`config.mk`:
```
export PLATFORM = ihp-sg13g2
export DESIGN_NAME = multicycle_ctrl_fsm
export DESIGN_NICKNAME = d
export VERILOG_FILES = /design/src/rtl/mc_ctrl_pkg.sv /design/src/rtl/mem_wait_timer.sv /design/src/rtl/multicycle_ctrl_fsm.sv
export SDC_FILE = /design/constraint.sdc
export NUM_CORES = 1
export LEC_CHECK = 0
export ABC_CLOCK_PERIOD_IN_PS = 1500
export BUFFER_PORTS_ARGS = -buffer_cell sg13g2_buf_2
export CAP_MARGIN = 20
export CORE_MARGIN = 24
export CORE_UTILIZATION = 35
export DETAILED_ROUTE_END_ITERATION = 8
export GPL_ROUTABILITY_DRIVEN = 1
export PLACE_DENSITY_LB_ADDON = 0.05
export SYNTH_ARGS = -nofsm -noshare
export SYNTH_HDL_FRONTEND = slang
export SYNTH_SLANG_ARGS = --single-unit
```
`constraint.sdc`:
```
create_clock -name CLK -period 1.5 [get_ports CLK]
set_input_delay 0.075 -clock CLK [delete_from_list [all_inputs] [get_ports CLK]]
set_output_delay 0.075 -clock CLK [all_outputs]
set_load 0.02 [all_outputs]
```
`src/rtl/mc_ctrl_pkg.sv`:
```
`default_nettype none
// ============================================================================
//  Module      : mc_ctrl_pkg
//  Description : Opcodes, state encodings and datapath select encodings
//                shared by the multicycle controller.
//  Revision    : 1.0 - initial release
// ============================================================================
package mc_ctrl_pkg;

    localparam logic [5:0] c_OP_RTYPE = 6'b000000;
    localparam logic [5:0] c_OP_J     = 6'b000010;
    localparam logic [5:0] c_OP_JAL   = 6'b000011;
    localparam logic [5:0] c_OP_BEQ   = 6'b000100;
    localparam logic [5:0] c_OP_BNE   = 6'b000101;
    localparam logic [5:0] c_OP_ADDI  = 6'b001000;
    localparam logic [5:0] c_OP_SLTI  = 6'b001010;
    localparam logic [5:0] c_OP_ANDI  = 6'b001100;
    localparam logic [5:0] c_OP_ORI   = 6'b001101;
    localparam logic [5:0] c_OP_LW    = 6'b100011;
    localparam logic [5:0] c_OP_SW    = 6'b101011;

    localparam logic [3:0] c_ST_FETCH  = 4'd0;
    localparam logic [3:0] c_ST_DECODE = 4'd1;
    localparam logic [3:0] c_ST_MEMADR = 4'd2;
    localparam logic [3:0] c_ST_MEMRD  = 4'd3;
    localparam logic [3:0] c_ST_MEMWB  = 4'd4;
    localparam logic [3:0] c_ST_MEMWR  = 4'd5;
    localparam logic [3:0] c_ST_EXEC   = 4'd6;
    localparam logic [3:0] c_ST_ALUWB  = 4'd7;
    localparam logic [3:0] c_ST_BRANCH = 4'd8;
    localparam logic [3:0] c_ST_IEXEC  = 4'd9;
    localparam logic [3:0] c_ST_IWB    = 4'd10;
    localparam logic [3:0] c_ST_JUMP   = 4'd11;
    localparam logic [3:0] c_ST_JAL    = 4'd12;
    localparam logic [3:0] c_ST_TRAP   = 4'd13;

    localparam logic [1:0] c_PCSRC_ALU    = 2'b00;
    localparam logic [1:0] c_PCSRC_ALUOUT = 2'b01;
    localparam logic [1:0] c_PCSRC_JUMP   = 2'b10;

    localparam logic [1:0] c_SRCB_RT      = 2'b00;
    localparam logic [1:0] c_SRCB_FOUR    = 2'b01;
    localparam logic [1:0] c_SRCB_IMM     = 2'b10;
    localparam logic [1:0] c_SRCB_IMM_SL2 = 2'b11;

    localparam logic [1:0] c_ALUOP_ADD   = 2'b00;
    localparam logic [1:0] c_ALUOP_SUB   = 2'b01;
    localparam logic [1:0] c_ALUOP_FUNCT = 2'b10;
    localparam logic [1:0] c_ALUOP_IMM   = 2'b11;

    localparam logic [1:0] c_REGDST_RT = 2'b00;
    localparam logic [1:0] c_REGDST_RD = 2'b01;
    localparam logic [1:0] c_REGDST_RA = 2'b10;

    localparam logic [1:0] c_MEMTOREG_ALU = 2'b00;
    localparam logic [1:0] c_MEMTOREG_MEM = 2'b01;
    localparam logic [1:0] c_MEMTOREG_PC  = 2'b10;

    // Logical immediates use a zero-extended immediate.
    function automatic logic is_zext_op(input logic [5:0] op);
        return (op == c_OP_ANDI) || (op == c_OP_ORI);
    endfunction

endpackage
`default_nettype wire

```
`src/rtl/mem_wait_timer.sv`:
```
`default_nettype none
// ============================================================================
//  Module      : mem_wait_timer
//  Description : Counts non-ready memory cycles and flags a bus timeout.
//  Revision    : 1.0 - initial release
// ============================================================================
module mem_wait_timer #(
    parameter int WAIT_MAX = 15
) (
    input  logic CLK,
    input  logic rst,
    input  logic i_active,
    input  logic i_ready,
    output logic o_timeout
);

    localparam logic [7:0] c_WAIT_MAX = 8'(WAIT_MAX);

    logic [7:0] r_cnt;
    logic       w_stall;

    assign o_timeout = i_active & ~i_ready & (r_cnt == c_WAIT_MAX);
    assign w_stall   = i_active & ~i_ready & ~o_timeout;

    // Completion, timeout or leaving a wait state all land in a fresh state,
    // so clearing whenever not stalling gives a zero count on every entry.
    always_ff @(posedge CLK or negedge rst) begin
        if (!rst) begin
            r_cnt <= '0;
        end else if (w_stall) begin
            r_cnt <= r_cnt + 8'd1;
        end else begin
            r_cnt <= '0;
        end
    end

endmodule
`default_nettype wire

```
`src/rtl/multicycle_ctrl_fsm.sv`:
```
`default_nettype none
// ============================================================================
//  Module      : multicycle_ctrl_fsm
//  Description : Multicycle MIPS-style control FSM with memory timeout,
//                illegal-opcode trap and retired-instruction counter.
//  Revision    : 1.0 - initial release
// ============================================================================
module multicycle_ctrl_fsm
    import mc_ctrl_pkg::*;
#(
    parameter int WAIT_MAX = 15,
    parameter int CNT_W    = 32,
    parameter int EN_EXT   = 1
) (
    input  logic             CLK,
    input  logic             rst,
    input  logic [5:0]       Op,
    input  logic             MemReady,
    output logic             MemReq,
    output logic             IorD,
    output logic             MemWrite,
    output logic             IRWrite,
    output logic             PCWrite,
    output logic             Branch,
    output logic             BranchNe,
    output logic [1:0]       PCSrc,
    output logic             ALUSrcA,
    output logic [1:0]       ALUSrcB,
    output logic [1:0]       ALUOp,
    output logic             ImmZero,
    output logic             RegWrite,
    output logic [1:0]       RegDst,
    output logic [1:0]       MemtoReg,
    output logic             Illegal,
    output logic             BusErr,
    output logic [CNT_W-1:0] Retired
);

    logic [3:0]       r_state;
    logic [3:0]       w_next;
    logic [5:0]       r_op;
    logic [CNT_W-1:0] r_retired;
    logic             w_wait_state;
    logic             w_timeout;
    logic             w_retire;

    assign w_wait_state = (r_state == c_ST_FETCH) || (r_state == c_ST_MEMRD) ||
                          (r_state == c_ST_MEMWR);

    mem_wait_timer #(
        .WAIT_MAX (WAIT_MAX)
    ) u_wait (
        .CLK       (CLK),
        .rst       (rst),
        .i_active  (w_wait_state),
        .i_ready   (MemReady),
        .o_timeout (w_timeout)
    );

    always_ff @(posedge CLK or negedge rst) begin
        if (!rst) begin
            r_state   <= c_ST_FETCH;
            r_op      <= '0;
            r_retired <= '0;
        end else begin
            r_state <= w_next;
            if (r_state == c_ST_DECODE) begin
                r_op <= Op;
            end
            if (w_retire) begin
                r_retired <= r_retired + CNT_W'(1);
            end
        end
    end

    assign Retired = r_retired;

    always_comb begin
        w_next   = r_state;
        w_retire = 1'b0;
        MemReq   = 1'b0;
        IorD     = 1'b0;
        MemWrite = 1'b0;
        IRWrite  = 1'b0;
        PCWrite  = 1'b0;
        Branch   = 1'b0;
        BranchNe = 1'b0;
        PCSrc    = c_PCSRC_ALU;
        ALUSrcA  = 1'b0;
        ALUSrcB  = c_SRCB_RT;
        ALUOp    = c_ALUOP_ADD;
        ImmZero  = 1'b0;
        RegWrite = 1'b0;
        RegDst   = c_REGDST_RT;
        MemtoReg = c_MEMTOREG_ALU;
        Illegal  = 1'b0;
        BusErr   = w_timeout;

        case (r_state)
            c_ST_FETCH: begin
                MemReq  = 1'b1;
                ALUSrcB = c_SRCB_FOUR;
                // Strobes are gated by rst so reset shows FETCH values without writes.
                IRWrite = MemReady & rst;
                PCWrite = MemReady & rst;
                if (MemReady) begin
                    w_next = c_ST_DECODE;
                end else if (w_timeout) begin
                    w_next = c_ST_FETCH;
                end
            end
            c_ST_DECODE: begin
                ALUSrcB = c_SRCB_IMM_SL2;
                case (Op)
                    c_OP_LW, c_OP_SW: w_next = c_ST_MEMADR;
                    c_OP_RTYPE:       w_next = c_ST_EXEC;
                    c_OP_BEQ:         w_next = c_ST_BRANCH;
                    c_OP_ADDI:        w_next = c_ST_IEXEC;
                    c_OP_J:           w_next = c_ST_JUMP;
                    c_OP_ANDI, c_OP_ORI, c_OP_SLTI:
                        w_next = (EN_EXT != 0) ? c_ST_IEXEC : c_ST_TRAP;
                    c_OP_BNE:         w_next = (EN_EXT != 0) ? c_ST_BRANCH : c_ST_TRAP;
                    c_OP_JAL:         w_next = (EN_EXT != 0) ? c_ST_JAL : c_ST_TRAP;
                    default:          w_next = c_ST_TRAP;
                endcase
            end
            c_ST_MEMADR: begin
                ALUSrcA = 1'b1;
                ALUSrcB = c_SRCB_IMM;
                w_next  = (r_op == c_OP_SW) ? c_ST_MEMWR : c_ST_MEMRD;
            end
            c_ST_MEMRD: begin
                MemReq = 1'b1;
                IorD   = 1'b1;
                if (MemReady) begin
                    w_next = c_ST_MEMWB;
                end else if (w_timeout) begin
                    w_next = c_ST_FETCH;
                end
            end
            c_ST_MEMWB: begin
                RegWrite = rst;
                MemtoReg = c_MEMTOREG_MEM;
                w_retire = 1'b1;
                w_next   = c_ST_FETCH;
            end
            c_ST_MEMWR: begin
                MemReq   = 1'b1;
                IorD     = 1'b1;
                MemWrite = MemReady & rst;
                if (MemReady) begin
                    w_retire = 1'b1;
                    w_next   = c_ST_FETCH;
                end else if (w_timeout) begin
                    w_next = c_ST_FETCH;
                end
            end
            c_ST_EXEC: begin
                ALUSrcA = 1'b1;
                ALUOp   = c_ALUOP_FUNCT;
                w_next  = c_ST_ALUWB;
            end
            c_ST_ALUWB: begin
                RegWrite = rst;
                RegDst   = c_REGDST_RD;
                w_retire = 1'b1;
                w_next   = c_ST_FETCH;
            end
            c_ST_BRANCH: begin
                ALUSrcA  = 1'b1;
                ALUOp    = c_ALUOP_SUB;
                PCSrc    = c_PCSRC_ALUOUT;
                Branch   = (r_op == c_OP_BEQ);
                BranchNe = (r_op == c_OP_BNE);
                w_retire = 1'b1;
                w_next   = c_ST_FETCH;
            end
            c_ST_IEXEC: begin
                ALUSrcA = 1'b1;
                ALUSrcB = c_SRCB_IMM;
                ALUOp   = (r_op == c_OP_ADDI) ? c_ALUOP_ADD : c_ALUOP_IMM;
                ImmZero = is_zext_op(r_op);
                w_next  = c_ST_IWB;
            end
            c_ST_IWB: begin
                ImmZero  = is_zext_op(r_op);
                RegWrite = rst;
                w_retire = 1'b1;
                w_next   = c_ST_FETCH;
            end
            c_ST_JUMP: begin
                PCSrc    = c_PCSRC_JUMP;
                PCWrite  = rst;
                w_retire = 1'b1;
                w_next   = c_ST_FETCH;
            end
            c_ST_JAL: begin
                PCSrc    = c_PCSRC_JUMP;
                PCWrite  = rst;
                RegWrite = rst;
                RegDst   = c_REGDST_RA;
                MemtoReg = c_MEMTOREG_PC;
                w_retire = 1'b1;
                w_next   = c_ST_FETCH;
            end
            c_ST_TRAP: begin
                Illegal = 1'b1;
                w_next  = c_ST_FETCH;
            end
            default: begin
                w_next = c_ST_FETCH;
            end
        endcase
    end

endmodule
`default_nettype wire

```
==> out/results.ini, run 1 <==
[logic_synthesis]
yosys.cell_types.count = 29
synth_sequential_area_ratio = 0.488
synth_area_per_cell_um2 = 16.7
syn-cell-area_mm2 = 0.00502
yosys_register_bits = 50
ys.warnings.count = 1
synthCells = 300
synth.net_count = 309

[setup_path]
cp_data_arrival_time_ns = 1.47
reg2reg_depth = 6
worst_setup_slack_for_register_to_register_paths_ns = 0.15
critical_path.startpoint = r_state[0]
startpoint_of_the_lowest_slack_register_to_register_path = r_state[0]
timing.critical_path.required_ns = 1.61
critical_path_class = reg -> reg
critical_path.reg2reg.endpoint = Retired[29]
crit_path_end_kind = register
endpoint = Retired[29]
timing.critical_path.from_type = register
crit_fanout = 8

[timing]
setup_repair_after_global_routing_missed_its_margin = false
timing.slew.headroom = 0.880
slew_viol_final = 0
setup_ws_ns = 0.147
finalHoldViolations = 0
layout_worst_path_cycle_share = 0.902
fin_worst_skew_ns = 0.00314
achievable-frequency_mhz = 739
setup_tns_ns = 0
drv_fanout = 0
whs_ns = 0.0595
timing_worst_slew_pin_value_ns = 0.302
min_period_ns = 1.35
finalSetupViolations = 0

[power]
powerDensity_mw_per_mm2 = 678
switching_pwr_w = 0.00110
worst_ir_drop_vdd_v = 0.00579
comb_power_share = 0.298
leakage_nw = 531
clkPwrFrac = 0.136
power_frac_seq = 0.566
sw_frac_of_total = 0.281
cellInternalPower_w = 0.00282

[floorplanning]
coreArea_mm2 = 0.0140
tap_cells = 0
fp-row-count = 31
die_h_um = 168
die_area_mm2 = 0.0281
floorplan.die.width_um = 168
top_level_ports = 63
initial_utilization = 0.358

[finish]
final_common_cell = sg13g2_buf_2
fin_util = 0.414
area_growth_syn_to_layout_pct = 15.4
final_cell_mix = sg13g2_buf_2, sg13g2_dfrbpq_1, sg13g2_buf_1
multi_input_comb_area_mm2 = 0.00228
drive_above_1_share = 0.196
filler_cell_count = 903
final_net_count = 397
seq_area_mm2 = 0.00245
antennaDiodeCount = 0

[drt]
wirelength_um = 10100
dr_wl_metal4_um = 30
drt_pass1_iterations = 4
route.detailed.vias_per_inst = 5.70
metal3WireLength_um = 4480
route.vias.total = 2234
remaining_drc_errors = 0
initial_drc_count = 90
drt-metal2-wl_um = 5640
detail-route-antenna-nets = 0
dr.max_layer_used = Metal4
detail_route.wl_per_cell_um = 25.9

[clock_network]
cts_buffer_depth = 2
cts_num_sinks = 50
cts-hold-fix-buffers = 0
numCtsBuffers = 9
max_h_tree_level = 3
clk_pin_slew_ns = 0.05
cts_resized = 0
post-cts-setup-buffer-count = 0
buffer_cell_driving_the_clock_tree_root = sg13g2_buf_4
worstSkewPairLatency_ns = 0.23
cts_tree = built

[placement]
placement.setup.worst_slack_ns = 0.150
dp.final_hpwl_um = 8080
place.port_buffers = 62
place_congestion = 0.494

[global_route]
grt_pass1_wl_um = 16600
grt.total_usage = 0.0509
antenna_found_initial = 0
grt_start_max_net_pins = 9
grt.overflow.total = 0
grt_pass1_vias = 2511

[run]
timing.max_cap.violations = 0

[hold_path]
min-delay-path-class = in -> reg

[run_status]
run_status = complete, no violations

==> power groups by stage <==
stage / sequential, W / combinational (W) / clock, W
after global routing: 0.00225 / 0.00131 / 0.000622
after global placement: 0.00225 / 0.00118 / 0
final: 0.00222 / 0.00117 / 0.000534
after CTS: 0.00223 / 0.00117 / 0.000555
after floorplan: 0.00225 / 0.000812 / 0
after detailed placement: 0.00225 / 0.00117 / 0
==> state kept, by name (all words and copies together) (netlist names) <==
signal,cells
Retired,32
r_state,4
u_wait.r_cnt,8
r_op,6
==> synthesized netlist by cell type <==
cell type,n,area share
sg13g2_nor2_2,1,0.0022
sg13g2_xor2_1,30,0.087
sg13g2_a21oi_1,6,0.011
sg13g2_or3_1,2,0.0051
sg13g2_and4_1,1,0.0029
sg13g2_nand2_1,21,0.030
sg13g2_buf_1,12,0.017
sg13g2_mux2_1,8,0.029
sg13g2_nand4_1,13,0.028
sg13g2_inv_1,16,0.017
sg13g2_nor4_1,21,0.046
sg13g2_a21o_1,1,0.0025
sg13g2_buf_8,3,0.014
sg13g2_nor3_1,16,0.029
sg13g2_nand3b_1,3,0.0076
sg13g2_buf_2,1,0.0018
sg13g2_a221oi_1,2,0.0058
sg13g2_dfrbpq_1,50,0.49
sg13g2_and2_1,2,0.0036
sg13g2_and3_1,3,0.0076
sg13g2_nor2b_1,10,0.018
sg13g2_o21ai_1,14,0.025
sg13g2_a22oi_1,3,0.0065
sg13g2_nor2_1,27,0.039
sg13g2_xnor2_1,10,0.029
sg13g2_nand3_1,10,0.018
sg13g2_nand2b_1,9,0.016
sg13g2_buf_4,3,0.0087
sg13g2_or2_1,2,0.0036
==> metrics by stage <==
step	total power (W)	cell area, um2	instances
after global placement	0.00343	5620	377
after detailed placement	0.00342	5620	377
after floorplan	0.00306	5020	300
after global routing	0.00418	5790	392
after CTS	0.00396	5780	392
final	0.00393	5790	392
==> area by class of cell <==
type                       instances  share of cell area
clock buffer                       9              0.0225
sequential                        50               0.423
multi-input combinational        215               0.393
timing repair buffer              96               0.141
inverter                          16              0.0150
clock inverter                     6             0.00564
==> worst min-delay path by stage <==
stage           startpoint          end  slack [ns]  cells past startpoint
2_1_floorplan          rst   Retired[0]        0.17                      0
3_3_place_gp   Retired[31]  Retired[31]        0.27                      1
3_5_place_dp   Retired[31]  Retired[31]        0.27                      1
4_1_cts              Op[3]      r_op[3]        0.05                      2
5_1_grt              Op[3]      r_op[3]        0.03                      2
6_report             Op[3]      r_op[3]        0.06                      2
==> worst max-delay path: stages, from the launching register on <==
cell and delay [ns]:
sg13g2_dfrbpq_1 0.22, sg13g2_nand2b_1 0.13, sg13g2_nand3_1 0.12, sg13g2_a21o_1 0.22, sg13g2_buf_1 0.18, sg13g2_nor4_1 0.22, sg13g2_xor2_1 0.13
==> cells by family after synthesis <==
family / share of synthesized area
xor+xnor: 0.116
compound gates: 0.0510
simple gates: 0.257
mux: 0.0289
flops: 0.488
buf+inv: 0.0593
==> metal layers <==
metal / up-vias / track usage
Metal1: 1253 / -
Metal2: 975 / 0.129
Metal3: 6 / 0.0805
Metal5: - / 0
Metal4: 0 / 0
Power figures use the tool's default switching activity.
==> run 2: changes to the inputs <==
- CORE_ASPECT_RATIO: default -> 0.7
- SKIP_LAST_GASP: default -> 1
==> out/results.ini, run 2 (same netlist as run 1, synthesis figures left out) <==
[timing]
timing.slew.headroom = 0.902
finalSetupViolations = 0
finalHoldViolations = 0
layout_worst_path_cycle_share = 0.896
drv_fanout = 0
min_period_ns = 1.34
slew_viol_final = 0
setup_tns_ns = 0
achievable-frequency_mhz = 744
setup_repair_after_global_routing_missed_its_margin = false
fin_worst_skew_ns = 0.00123
timing_worst_slew_pin_value_ns = 0.247

[global_route]
top_usage_layer = Metal2
antenna_found_initial = 0
grt_use_metal3 = 0.0889
grt_pass1_vias = 2542
grt.metal2_usage = 0.117
grt.total_usage = 0.0508
grt_start_max_net_pins = 9
metal4_usage = 0
grt.overflow.total = 0
grt_pass1_wl_um = 16400

[run]
timing.max_cap.violations = 0

[drt]
initial_drc_count = 129
drt_pass1_iterations = 4
detail_route.wl_per_cell_um = 26.4
route.vias.total = 2313
wirelength_um = 10400
remaining_drc_errors = 0
detail-route-antenna-nets = 0
route.detailed.vias_per_inst = 5.87

[clock_network]
post-cts-setup-buffer-count = 0
cts_buffer_depth = 2
worstSkewPairLatency_ns = 0.17
numCtsBuffers = 9
max_h_tree_level = 3
cts_tree = built
buffer_cell_driving_the_clock_tree_root = sg13g2_buf_8
clk_pin_slew_ns = 0.03
cts_num_sinks = 50

[finish]
final_net_count = 399
number_of_flip_flops_in_the_largest_register = 32
antennaDiodeCount = 0
final_common_cell = sg13g2_buf_2
final_cell_mix = sg13g2_buf_2, sg13g2_dfrbpq_1, sg13g2_xor2_1, sg13g2_buf_1, sg13g2_nor2_1
finalInstanceArea_mm2 = 0.00589
area_growth_syn_to_layout_pct = 17.5
drive_above_1_share = 0.201

[floorplanning]
tap_cells = 0
top_level_ports = 63
coreArea_mm2 = 0.0135
die_area_mm2 = 0.0283
die_h_um = 148
floorplan.die.width_um = 191
initial_utilization = 0.371
fp-row-count = 25

[power]
sw_frac_of_total = 0.274
clkPwrFrac = 0.189
powerDensity_mw_per_mm2 = 713
worst_ir_drop_vdd_v = 0.0104
switching_pwr_w = 0.00115
power_frac_seq = 0.531
cellInternalPower_w = 0.00305
leakage_nw = 497
comb_power_share = 0.280

[setup_path]
crit_path_end_kind = register
timing.critical_path.from_type = register
worstPathCellList = nor2b_1 -> nand2_1 -> a21o_1 -> buf_4 -> nor4_1 -> xor2_1
crit_fanout = 8
cp_data_arrival_time_ns = 1.39
critPathTopFamily = simple AND/OR/NAND/NOR gates
path_buf_inv = 1
timing.critical_path.required_ns = 1.55
cpMaxStageDelayCell = sg13g2_nor4_1
critical_path_class = reg -> reg
crit_path_max_incr_delay_ns = 0.25

[hold_path]
min-delay-path-class = in -> reg

[placement]
place_congestion = 0.489
dp.final_hpwl_um = 8340
post_dp_cell_area_mm2 = 0.00565
place.port_buffers = 62

[run_status]
run_status = complete, no violations

-- run 2: cell types whose count changed in the layout (fill, tap and decap cells not counted), sizes merged --
| cell | before | now |
|---|---|---|
| buf | 105 | 107 |
-- run 2: layer usage --
metal / vias to the layer above / wire, um
Metal1: 1252 / -
Metal2: 1049 / 5360
Metal3: 12 / 5000
Metal5: - / 0
Metal4: 0 / 44
-- run 2: timing repair --
action | CTS | global route
resized for setup | 0 | 2
hold buffers | 0 | 0
endpoints found under the setup margin | 0 | 2
-- run 2: area by class of cell --
cell class              count  area, um2
fillers                   858       7620
inverters                  16       87.1
clock buffers               9        212
clock inverters             6       32.7
flip-flops and latches     50       2450
repair buffers             98        840
multi-input cells         215       2270
-- run 2: per-stage QoR --
step / hold WS (ns) / setup slack, ns / cells / utilization / power (W)
5_1_grt: 0.103 / 0.00837 / 394 / 0.436 / 0.00444
3_3_place_gp: 0.270 / 0.168 / 378 / 0.417 / 0.00345
4_1_cts: 0.109 / 0.0666 / 394 / 0.436 / 0.00424
2_1_floorplan: 0.172 / 0.229 / 300 / - / 0.00306
6_report: 0.119 / 0.156 / 394 / 0.436 / 0.00420
3_5_place_dp: 0.269 / 0.153 / 379 / 0.418 / 0.00344
-- run 2: worst paths after layout --
check / to / cells past startpoint / slack (ns) / startpoint
setup / recovery: Retired[15] / 6 / 0.16 / r_state[3]
hold / removal: r_op[3] / 2 / 0.12 / Op[3]
setup reg to reg: Retired[15] / 6 / 0.16 / r_state[3]
hold reg to reg: Retired[31] / 1 / 0.27 / Retired[31]
max in group asynchronous: u_wait.r_cnt[3] / 4 / 0.77 / rst
min in group asynchronous: Retired[14] / 1 / 0.13 / rst
-- run 2: power groups by stage --
| stage | logic [W] | clock network [W] | registers (W) |
|---|---|---|---|
| 3_3_place_gp | 0.00119 | 0 | 0.00225 |
| 6_report | 0.00118 | 0.000795 | 0.00223 |
| 5_1_grt | 0.00132 | 0.000863 | 0.00226 |
| 2_1_floorplan | 0.000812 | 0 | 0.00225 |
| 4_1_cts | 0.00119 | 0.000818 | 0.00224 |
| 3_5_place_dp | 0.00118 | 0 | 0.00226 |
-- run 2: worst reg2reg max path, stage by stage (launching register included) --
cell             delay, ns
sg13g2_dfrbpq_1       0.23
sg13g2_nor2b_1        0.16
sg13g2_nand2_1        0.09
sg13g2_a21o_1         0.21
sg13g2_buf_4          0.13
sg13g2_nor4_1         0.25
sg13g2_xor2_1         0.15
==> run 3: changes to the inputs <==
- ABC_AREA: default -> 1
- CELL_PAD_IN_SITES_DETAIL_PLACEMENT: default -> 1
- CELL_PAD_IN_SITES_GLOBAL_PLACEMENT: default -> 2
- CORE_UTILIZATION: 35 -> 34
==> out/results.ini, run 3 <==
[setup_path]
critical_path.startpoint = r_state[2]
critical_path.reg2reg.endpoint = Retired[28]
endpoint = Retired[28]
cpMaxStageDelayCell = sg13g2_dfrbpq_1
path_buf_inv = 3
timing.critical_path.required_ns = 1.55
worst_setup_slack_for_register_to_register_paths_ns = 0.13
crit_path_end_kind = register
cp_data_arrival_time_ns = 1.42
critical_path_class = reg -> reg
timing.critical_path.from_type = register
critPathTopFamily = simple AND/OR/NAND/NOR gates
startpoint_of_the_lowest_slack_register_to_register_path = r_state[2]
crit_fanout = 6
worstPathCellList = inv_2 -> nor2_1 -> nand3_1 -> nand3_1 -> inv_2 -> nor3_2 -> inv_4 -> nor2_2 -> xor2_1
reg2reg_depth = 9
critical_path_depth = 9
crit_path_max_incr_delay_ns = 0.22

[drt]
drt-metal2-wl_um = 5150
route.detailed.vias_per_inst = 5.44
dr_wl_metal4_um = 47
detail_route.wl_per_cell_um = 24.8
initial_drc_count = 120
route.vias.total = 2318
drt_pass1_iterations = 6
remaining_drc_errors = 0
detail-route-antenna-nets = 0
wirelength_um = 10600
metal3WireLength_um = 5380

[logic_synthesis]
synth_area_per_cell_um2 = 15.0
yosysTopAreaCell = sg13g2_dfrbpq_1
ys_top_cells_by_count = sg13g2_dfrbpq_1, sg13g2_nor2_1, sg13g2_inv_1
synth.area.top_cells = sg13g2_dfrbpq_1, sg13g2_nor2_1, sg13g2_nand2_1
yosys.cell_types.count = 26
synth.most_common_cell = sg13g2_dfrbpq_1
commonest_register_cell_after_synthesis = sg13g2_dfrbpq_1
synth.net_count = 326
synth_top_cell_area_share = 0.517
yosys_register_bits = 50
syn-cell-area_mm2 = 0.00474
synthCells = 317
ys.warnings.count = 1
synth_sequential_area_ratio = 0.517

[timing]
finalSetupViolations = 0
timing.slew.headroom = 0.882
whs_ns = 0.0783
finalHoldViolations = 0
timing_worst_slew_pin_value_ns = 0.295
fin_worst_skew_ns = 0.00276
layout_worst_path_cycle_share = 0.912
drv_fanout = 0
setup_ws_ns = 0.132
slew_viol_final = 0
setup_repair_after_global_routing_missed_its_margin = true
min_period_ns = 1.37
achievable-frequency_mhz = 731

[clock_network]
worstSkewPairLatency_ns = 0.17
buffer_cell_driving_the_clock_tree_root = sg13g2_buf_8
clk_pin_slew_ns = 0.03
cts-hold-fix-buffers = 0
numCtsBuffers = 9
cts_tree = built
max_h_tree_level = 3
cts_buffer_depth = 2
cts_num_sinks = 50

[global_route]
grt.total_usage = 0.0524
antenna_found_initial = 0
grt.overflow.total = 0
grt_start_max_net_pins = 9
grt_pass1_wl_um = 16700
grt_pass1_vias = 2637

[placement]
dp.final_hpwl_um = 8670
place.port_buffers = 62
post_dp_cell_area_mm2 = 0.00545
placement.setup.worst_slack_ns = 0.0963
place_congestion = 0.516

[power]
powerDensity_mw_per_mm2 = 729
leakage_nw = 458
worst_ir_drop_vdd_v = 0.0186

[finish]
final_net_count = 431
final_cell_mix = sg13g2_buf_2, sg13g2_inv_1, sg13g2_dfrbpq_1
drive_above_1_share = 0.242
area_growth_syn_to_layout_pct = 22.2
fin_util = 0.435
final_common_cell = sg13g2_buf_2
antennaDiodeCount = 0
finalInstanceArea_mm2 = 0.00580
number_of_flip_flops_in_the_largest_register = 32

[floorplanning]
initial_utilization = 0.356
fp-row-count = 25
top_level_ports = 63
coreArea_mm2 = 0.0133
floorplan.die.width_um = 189
tap_cells = 0
die_area_mm2 = 0.0278
die_h_um = 147

[run]
timing.max_cap.violations = 0

[run_status]
run_status = complete, no violations

[hold_path]
min-delay-path-class = in -> reg

## run 3: worst min-delay path: stages
cell and delay, ns:
sg13g2_buf_2 0.07, sg13g2_nand2_1 0.04, sg13g2_o21ai_1 0.04
## run 3: area by class of cell
type	count	area, um2
Multi-Input combinational cell	211	1950
Clock buffer	9	212
Timing Repair Buffer	97	826
Inverter	53	323
Clock inverter	6	32.7
Sequential cell	50	2450
Fill cell	976	7540
## run 3: worst min path at each step
stage,from,endpoint,slack (ns),cells past startpoint
final,Op[0],r_op[0],0.08,3
after global routing,Op[0],r_op[0],0.08,3
after CTS,Op[0],r_op[0],0.07,3
after detailed placement,Op[0],r_op[0],0.26,3
after global placement,Op[0],r_op[0],0.26,3
after floorplan,rst,Retired[0],0.17,0
## run 3: through the flow
step | cells | TNS, ns | power, W
finish | 426 | 0 | 0.00423
global route | 426 | -0.250 | 0.00449
CTS | 414 | 0 | 0.00425
detailed placement | 399 | 0 | 0.00343
global placement | 399 | 0 | 0.00342
floorplan | 317 | 0 | 0.00295
## run 3: logic make-up after synthesis
group	after synthesis	share of synthesized area
compound gates	30	0.0578
xor+xnor	18	0.0551
buf+inv	56	0.0731
flops	50	0.517
simple gates	163	0.297
## run 3: layer usage
metal	up-vias	share of wire	GRT usage
Metal1	1261	-	-
Metal2	1049	0.49	0.114
Metal3	8	0.51	0.0971
Metal4	0	0.0044	0
Metal5	-	0	0
## run 3: report_power, final
group	switching [W]	internal [W]	total (W)
clock	0.000347	0.000454	0.000801
sequential	0.000138	0.00211	0.00224
combinational	0.000753	0.000427	0.00118
## run 3: what timing repair did
item | in CTS | in global routing
setup buffers | 0 | 12
endpoints found under the setup margin | 0 | 11
resized for setup | 0 | 2
